**src/rtl/pwm_ramp_ctrl.sv**
```systemverilog
`default_nettype none
// ============================================================================
// Module   : pwm_ramp_ctrl
// Purpose  : Soft-start / soft-stop duty ramp controller feeding a PWM
//            compare register. Duty moves toward the effective target by
//            STEP per ramp step, one step every DIV+1 PWM periods. A
//            level-sensitive fault forces duty to zero until acknowledged.
// Ports    : CLK, RST (async, active-high)
//            EN, TARGET[W], STEP[3], DIV[DIVW], PERIOD_E, FAULT_IN, FAULT_CLR
//            DUTY[W], DUTY_LD, AT_TARGET, STATE[2], FAULT
// Revision : 1.0 - initial release
// ============================================================================
module pwm_ramp_ctrl #(
  parameter int W    = 7,
  parameter int DIVW = 4
) (
  input  logic            CLK,
  input  logic            RST,
  input  logic            EN,
  input  logic [W-1:0]    TARGET,
  input  logic [2:0]      STEP,
  input  logic [DIVW-1:0] DIV,
  input  logic            PERIOD_E,
  input  logic            FAULT_IN,
  input  logic            FAULT_CLR,
  output logic [W-1:0]    DUTY,
  output logic            DUTY_LD,
  output logic            AT_TARGET,
  output logic [1:0]      STATE,
  output logic            FAULT
);

  typedef enum logic [1:0] {
    ST_IDLE  = 2'b00,
    ST_RAMP  = 2'b01,
    ST_HOLD  = 2'b10,
    ST_FAULT = 2'b11
  } state_t;

  state_t          state_q, state_d;
  logic [W-1:0]    duty_q, duty_d;
  logic            duty_ld_q, duty_ld_d;
  logic [DIVW-1:0] div_cnt_q, div_cnt_d;

  logic [W-1:0]    tgt;
  logic [W-1:0]    step_eff;
  logic [W-1:0]    up_diff;
  logic [W-1:0]    dn_diff;
  logic [W-1:0]    stepped_duty;

  // Effective target: a dropped EN means "ramp down to zero".
  assign tgt      = EN ? TARGET : '0;
  assign step_eff = (STEP == 3'd0) ? W'(1) : W'(STEP);
  assign up_diff  = tgt - duty_q;
  assign dn_diff  = duty_q - tgt;

  // Step is clamped to the remaining distance, so duty can never overshoot,
  // wrap past full scale or underflow below zero.
  always_comb begin
    stepped_duty = duty_q;
    if (tgt > duty_q) begin
      stepped_duty = duty_q + ((up_diff < step_eff) ? up_diff : step_eff);
    end else if (tgt < duty_q) begin
      stepped_duty = duty_q - ((dn_diff < step_eff) ? dn_diff : step_eff);
    end
  end

  always_comb begin
    state_d   = state_q;
    duty_d    = duty_q;
    duty_ld_d = 1'b0;
    div_cnt_d = div_cnt_q;

    if (FAULT_IN && (state_q != ST_FAULT)) begin
      // Fault entry wins over everything, including a coincident PERIOD_E.
      state_d   = ST_FAULT;
      duty_d    = '0;
      duty_ld_d = 1'b1;
      div_cnt_d = '0;
    end else begin
      case (state_q)
        ST_IDLE: begin
          // Entry edge never steps; the first step waits for a later period.
          if (tgt != '0) begin
            state_d   = ST_RAMP;
            div_cnt_d = '0;
          end
        end
        ST_RAMP: begin
          if (PERIOD_E) begin
            if (div_cnt_q < DIV) begin
              div_cnt_d = div_cnt_q + DIVW'(1);
            end else begin
              div_cnt_d = '0;
              duty_d    = stepped_duty;
              duty_ld_d = (stepped_duty != duty_q);
              if (stepped_duty == tgt) begin
                state_d = (tgt != '0) ? ST_HOLD : ST_IDLE;
              end
            end
          end
        end
        ST_HOLD: begin
          if (tgt != duty_q) begin
            state_d   = ST_RAMP;
            div_cnt_d = '0;
          end
        end
        ST_FAULT: begin
          // Still-asserted FAULT_IN keeps us here regardless of FAULT_CLR.
          if (FAULT_CLR && !FAULT_IN) begin
            state_d = ST_IDLE;
          end
        end
        default: state_d = ST_IDLE;
      endcase
    end
  end

  always_ff @(posedge CLK or posedge RST) begin
    if (RST) begin
      state_q   <= ST_IDLE;
      duty_q    <= '0;
      duty_ld_q <= 1'b0;
      div_cnt_q <= '0;
    end else begin
      state_q   <= state_d;
      duty_q    <= duty_d;
      duty_ld_q <= duty_ld_d;
      div_cnt_q <= div_cnt_d;
    end
  end

  assign DUTY      = duty_q;
  assign DUTY_LD   = duty_ld_q;
  assign STATE     = state_q;
  assign AT_TARGET = (state_q == ST_HOLD);
  assign FAULT     = (state_q == ST_FAULT);

endmodule
`default_nettype wire

```
**config.mk**
```make
export PLATFORM = ihp-sg13g2
export DESIGN_NAME = pwm_ramp_ctrl
export DESIGN_NICKNAME = d
export VERILOG_FILES = /design/src/rtl/pwm_ramp_ctrl.sv
export SDC_FILE = /design/constraint.sdc
export NUM_CORES = 1
export LEC_CHECK = 0
export BUFFER_PORTS_ARGS = -buffer_cell sg13g2_buf_4
export CAP_MARGIN = 25
export CORE_AREA = 17 17 117 120
export CTS_BUF_LIST = sg13g2_buf_8
export DETAILED_ROUTE_END_ITERATION = 6
export DIE_AREA = 0 0 134 137
export HOLD_SLACK_MARGIN = 0.03
export PLACE_DENSITY = 0.78
export SYNTH_ARGS = -nofsm -noshare
export SYNTH_HDL_FRONTEND = slang
export SYNTH_SLANG_ARGS = --single-unit
```
**constraint.sdc**
```tcl
create_clock -name CLK -period 2.5 [get_ports CLK]
set_clock_uncertainty 0.15 [all_clocks]
set_input_delay 0.25 -clock CLK [delete_from_list [all_inputs] [get_ports CLK]]
set_output_delay 0.25 -clock CLK [all_outputs]
set_load 0.005 [all_outputs]
```
==> results of run 1 <==
-- per-stage QoR --
step / cell area, um^2 / instances / worst slack [ns] / setup TNS, ns
CTS: 5350 / 486 / 0.0825 / 0
finish: 5460 / 496 / 0.126 / 0
detailed placement: 5270 / 483 / -0.0286 / -0.0286
floorplan: 4860 / 429 / 0.259 / 0
global route: 5460 / 496 / -0.0247 / -0.0306
global placement: 5270 / 483 / 0.0345 / 0
-- worst register-to-register path, stage delays in order, from the launching register on --
cell,delay (ns)
sg13g2_dfrbpq_1,0.26
sg13g2_buf_1,0.16
sg13g2_nor2b_1,0.14
sg13g2_o21ai_1,0.10
sg13g2_nand4_1,0.07
sg13g2_nand3_1,0.15
sg13g2_nand3_1,0.12
sg13g2_buf_1,0.12
sg13g2_o21ai_1,0.08
sg13g2_a221oi_1,0.14
sg13g2_buf_2,0.12
sg13g2_a21oi_2,0.08
sg13g2_mux2_2,0.15
sg13g2_a221oi_1,0.21
sg13g2_nor4_2,0.07
sg13g2_a221oi_1,0.12
-- cells in the final DEF (no fill, tap or decap), types with 14 or more instances in the layout --
cell,count
sg13g2_nor2_1,33
sg13g2_inv_1,26
sg13g2_a221oi_1,19
sg13g2_and2_1,14
sg13g2_xnor2_1,19
sg13g2_nand2_1,44
sg13g2_o21ai_1,43
sg13g2_a22oi_1,14
sg13g2_buf_1,54
sg13g2_nor2b_1,15
sg13g2_nand4_1,14
sg13g2_a21oi_1,39
sg13g2_buf_4,31
-- repair_timing --
action	4_1_cts	5_1_grt
setup buffers	0	10
gates resized for setup	0	13
endpoints found under the setup margin	0	5
-- final timing paths --
check	startpoint	to	slack, ns	cells past startpoint
setup / recovery	DUTY[4]	STATE[0]	0.13	15
hold / removal	div_cnt_q[3]	div_cnt_q[3]	0.18	2
setup reg to reg	DUTY[4]	STATE[0]	0.13	15
hold reg to reg	div_cnt_q[3]	div_cnt_q[3]	0.18	2
max in group asynchronous	RST	DUTY[2]	1.61	3
min in group asynchronous	RST	STATE[0]	0.33	2
-- cell usage after synthesis, drive strengths merged (13+ instances only) --
cell,n
nand2,48
a21oi,45
o21ai,43
buf,34
nor2,34
inv,28
a221oi,19
xnor2,19
nor2b,18
nor3,15
a22oi,14
and2,14
dfrbpq,14
nand4,14
nand2b,13
nand3,13
-- where the power goes --
part	switching [W]	internal, W
Sequential	0.0000317	0.000348
Clock	0.0000521	0.0000886
Combinational	0.000297	0.000228
-- state kept, by name, summed over array words and instances, names as in the netlist --
signal and cells:
div_cnt_q 4, DUTY_LD 1, STATE 2, DUTY 7
-- cell families after synthesis --
group | Yosys count | share of synthesized area (%)
buf+inv | 62 | 12.8
xor+xnor | 22 | 6.57
mux | 7 | 2.65
flops | 14 | 14.1
compound gates | 130 | 28.2
simple gates | 194 | 35.7
-- cell type report --
cell class	instances	area share, %
Sequential cell	14	12.7
Multi-Input combinational cell	353	65.5
Inverter	28	2.92
Timing Repair Buffer	98	17.6
Clock buffer	3	1.30
-- layer usage --
metal	GRT usage (%)	vias up	wire [um]
Metal1	-	1656	-
Metal2	20.2	1503	5630
Metal3	13.1	171	5090
Metal4	0.469	6	849
Metal5	0	-	6
==> flow_summary.yaml, run 1 <==
logic_synthesis:
  synth_area_leader_cell: "sg13g2_dfrbpq_1"
  avgSynthCellArea_um2: 11.3
  ys.flop_type: "sg13g2_dfrbpq_1"
  netlist_instances: 429
  seq_area_frac_synth_pct: 14.1
  synth_area_mm2: 0.00486
  yosys_warnings: 1
  synth.area.top_cells: "sg13g2_dfrbpq_1 (14%), sg13g2_o21ai_1 (8.0%), sg13g2_a21oi_1 (7.3%), sg13g2_nand2_1 (6.7%), sg13g2_a221oi_1 (5.7%)"
  ys_ff_latch: 14
  ys_types: 40
  syn_nets: 449
  post-synth-top-area-fraction_pct: 14.1
clock_tree:
  ctsHoldBuffers: 0
  num_clock_sinks: 14
  clk-insertion-delay-late_ns: 0.13
  cts-buffers-inserted: 3
  clkSlewWorstSetupHoldPaths_ns: 0.03
  buffer_depth_of_the_longest_clock_path: 2
  cts_htree_levels: 1
  cts_tree: "built"
  clockRootBuffer: "sg13g2_buf_8"
critical_path:
  critPathMaxFanout: 8
  max_stage_delay_ns: 0.26
  crit_family: "compound AO/OA/AOI/OAI gates"
  critical_setup_path_kind: "reg -> reg"
  critical_path_required_ns: 2.34
  critical-path-top-cell-by-count: "sg13g2_a221oi_1"
  cp_cell_sequence: "buf_1, nor2b_1, o21ai_1, nand4_1, nand3_1, nand3_1, buf_1, o21ai_1, a221oi_1, buf_2, a21oi_2, mux2_2, a221oi_1, nor4_2, a221oi_1"
  worstPathArrival_ns: 2.21
  worst_setup_path_start_kind: "flip-flop"
  path_buf_inv: 3
  setup.worst_path.end_class: "flip-flop"
  worst_path_max_delay_cell: "sg13g2_dfrbpq_1"
sta:
  final-max-slew-violation-count: 0
  finalSetupViolations: 0
  max_slew_margin_pct: 85.4
  tightest_pin_transition_ns: 0.366
  hold_violations: 0
  hold_ws_ns: 0.184
  fmaxAchievable_ghz: 0.421
  post-route-min-period_ns: 2.37
  drv_fanout: 0
  fin_crit_sh_pct: 95.0
routing:
  detailedRoute.firstPassIterationCount: 5
  vias_per_std_cell: 6.73
  finalWirelength_mm: 11.6
  route.antenna.remaining_nets: 0
  num_vias: 3336
  post-route-drc-count: 0
  detail_route.iter0.violations: 350
  wl_per_cell_um: 23.3
grt:
  grt_start_max_net_pins: 9
  grt_first_pass_wirelength_mm: 18.3
  initial_antenna_violation_count: 0
  total_global_routing_overflow: 0
  global_route.usage.total_pct: 8.26
  via_count_of_the_first_global_routing_pass: 3140
job:
  max_cap_viol_count: 0
layout:
  final-seq-area_um2: 691
  area.growth.synth_to_final_pct: 12.3
  finish.utilization_pct: 55.9
  multi_input_comb_area_mm2: 0.00358
  design.final.nets: 518
  fillerInstances: 599
  share_of_cells_above_drive_strength_1_pct: 14.7
  antenna_cells_inserted: 0
die:
  num_io_pins: 32
  core_region_area_mm2: 0.00977
  std_cell_rows: 26
  well_tap_count: 0
  die_area_mm2: 0.0184
  start_util_pct: 49.8
  chipHeight_um: 137
  die_x_um: 134
place:
  dpl.hpwl_mm: 9.37
  gp_congestion: 0.472
  place.port_buffers: 31
pwr:
  power.static_leakage_nw: 290
  power.density_cell_area_mw_per_mm2: 192
  peakVddDrop_mv: 2.97
  total_power_w: 0.00105
worst_hold_path:
  holdCritPathClass: "reg -> reg"
run_status:
  outcome: "completed"
Power figures use the tool's default switching activity.
==> run 2, diff against run 1 <==
--- a/config.mk
+++ b/config.mk
@@ -7,12 +7,14 @@
 export LEC_CHECK = 0
 export BUFFER_PORTS_ARGS = -buffer_cell sg13g2_buf_4
 export CAP_MARGIN = 25
-export CORE_AREA = 17 17 117 120
+export CELL_PAD_IN_SITES_DETAIL_PLACEMENT = 0
+export CELL_PAD_IN_SITES_GLOBAL_PLACEMENT = 1
+export CORE_AREA = 17 17 120 123
 export CTS_BUF_LIST = sg13g2_buf_8
 export DETAILED_ROUTE_END_ITERATION = 6
-export DIE_AREA = 0 0 134 137
+export DIE_AREA = 0 0 137 140
 export HOLD_SLACK_MARGIN = 0.03
-export PLACE_DENSITY = 0.78
+export PLACE_DENSITY = 0.94
 export SYNTH_ARGS = -nofsm -noshare
 export SYNTH_HDL_FRONTEND = slang
 export SYNTH_SLANG_ARGS = --single-unit
==> constraint.sdc (replaced) <==
create_clock -name CLK -period 2.5 [get_ports CLK]
set_clock_uncertainty 0.15 [all_clocks]
set_input_delay 0.125 -clock CLK [delete_from_list [all_inputs] [get_ports CLK]]
set_output_delay 0.125 -clock CLK [all_outputs]
set_load 0.005 [all_outputs]
==> flow_summary.yaml, run 2 (synthesis results as in run 1) <==
run_status:
  outcome: "completed"
sta:
  fin_crit_sh_pct: 95.7
  finalSetupViolations: 0
  rsz0062_at_grt: "true"
  final-max-slew-violation-count: 0
  setup_slack_ns: 0.109
  hold_violations: 0
  post-route-min-period_ns: 2.39
  fmaxAchievable_ghz: 0.418
  tightest_pin_transition_ns: 0.336
  fin_tns_setup_ns: 0
  max_slew_margin_pct: 86.6
  drv_fanout: 0
clock_tree:
  cts_tree: "built"
  buffer_depth_of_the_longest_clock_path: 2
  clockRootBuffer: "sg13g2_buf_8"
  clk-insertion-delay-late_ns: 0.13
  cts-buffers-inserted: 3
  cts_htree_levels: 1
  clkSlewWorstSetupHoldPaths_ns: 0.03
  ctsHoldBuffers: 0
  num_clock_sinks: 14
critical_path:
  critical_path_required_ns: 2.34
  critPathMaxFanout: 8
  worstPathArrival_ns: 2.23
  cp_cell_sequence: "buf_1, nand2b_2, nand4_1, a221oi_1, buf_2, buf_1, a21oi_2, xor2_1, nand4_1, o21ai_1, a21oi_2, mux2_2, a221oi_1, nor4_1, a221oi_1"
  worst_path_max_delay_cell: "sg13g2_dfrbpq_2"
  worst_setup_path_start_kind: "flip-flop"
  max_stage_delay_ns: 0.21
  setup.worst_path.end_class: "flip-flop"
  critical_setup_path_kind: "reg -> reg"
  critical-path-top-cell-by-count: "sg13g2_a221oi_1"
layout:
  share_of_cells_above_drive_strength_1_pct: 14.7
  most_common_library_cell_in_the_layout_ignoring_fill_and_taps: "sg13g2_buf_1"
  fillerInstances: 642
  layout_common_cells: "sg13g2_buf_1 (54), sg13g2_nand2_1 (44), sg13g2_o21ai_1 (43)"
  antenna_cells_inserted: 0
  area.growth.synth_to_final_pct: 12.5
  design.final.nets: 517
  largest_register_ffs: 7
place:
  gp_congestion: 0.510
  dpl.hpwl_mm: 9.21
  place_ws_ns: -0.0580
  place.port_buffers: 31
die:
  core_region_area_mm2: 0.0105
  num_io_pins: 32
  std_cell_rows: 27
  well_tap_count: 0
  die_area_mm2: 0.0192
  start_util_pct: 46.4
  die_x_um: 137
  chipHeight_um: 140
pwr:
  power.density_cell_area_mw_per_mm2: 191
  power.static_leakage_nw: 339
  total_power_w: 0.00104
  peakVddDrop_mv: 3.85
routing:
  wl_per_cell_um: 23.3
  num_vias: 3345
  route.antenna.remaining_nets: 0
  detailedRoute.firstPassIterationCount: 5
  detail_route.iter0.violations: 228
  finalWirelength_mm: 11.5
  post-route-drc-count: 0
  vias_per_std_cell: 6.76
grt:
  grt_first_pass_wirelength_mm: 18.4
  total_global_routing_overflow: 0
  via_count_of_the_first_global_routing_pass: 3153
  grt_start_max_net_pins: 9
  initial_antenna_violation_count: 0
  global_route.usage.total_pct: 7.93
worst_hold_path:
  holdCritPathClass: "in -> reg"
job:
  max_cap_viol_count: 0
==> run 2: cell count changes in the layout (fill, tap and decap cells not counted), sizes merged <==
cell  change
buf       -1
==> run 2: power breakdown <==
group          switching, W  total (W)  internal, W
logic              0.000293   0.000521     0.000227
registers         0.0000308   0.000379     0.000348
clock network     0.0000544   0.000143    0.0000887
total              0.000379    0.00104     0.000664
==> run 2: area by class of cell <==
class,count,area (um^2),share of cell area [%]
inverter,28,160,2.92
sequential,14,691,12.6
timing repair buffer,97,976,17.8
multi-input combinational,353,3570,65.3
clock buffer,3,70.8,1.29
==> run 2: path summary, 6_finish.rpt <==
check	from	end	slack (ns)	cells after the start
worst max-delay path	DUTY[1]	STATE[0]	0.11	15
worst min-delay path	FAULT_IN	DUTY[4]	0.15	4
worst max register to register	DUTY[1]	STATE[0]	0.11	15
worst min register to register	div_cnt_q[3]	div_cnt_q[3]	0.18	2
max in group asynchronous	RST	div_cnt_q[0]	1.68	3
min in group asynchronous	RST	DUTY_LD	0.20	2
==> run 2: what timing repair did <==
item,CTS,global route
endpoints found under the setup margin,2,7
setup buffers,4,15
pin swaps,2,11
resized for setup,0,14
==> run 2: metal layers <==
metal / up-vias / wire length, um / track usage (%) / part of all wire [%]
Metal1: 1649 / - / - / -
Metal2: 1555 / 5470 / 19.4 / 47
Metal3: 139 / 5400 / 13.1 / 47
Metal4: 2 / 657 / 0.148 / 5.7
Metal5: - / 9 / 0 / 0.078
==> run 2: worst max-delay path, delay by kind of cell, from the launching register on <==
family / cells / cell delay [ns]
compound gates: 6 / 0.87
simple gates: 4 / 0.39
buf+inv: 3 / 0.35
flops: 1 / 0.21
mux: 1 / 0.16
xor+xnor: 1 / 0.12
==> run 2: through the flow <==
step                      util, %  area, um^2  hold WS [ns]  std cells
final                        52.2        5470         0.155        495
after global routing         52.2        5470         0.164        495
after CTS                    50.6        5300         0.145        480
after detailed placement     49.6        5200         0.172        473
after global placement       49.6        5200         0.163        473
after floorplan                 -        4860         0.130        429
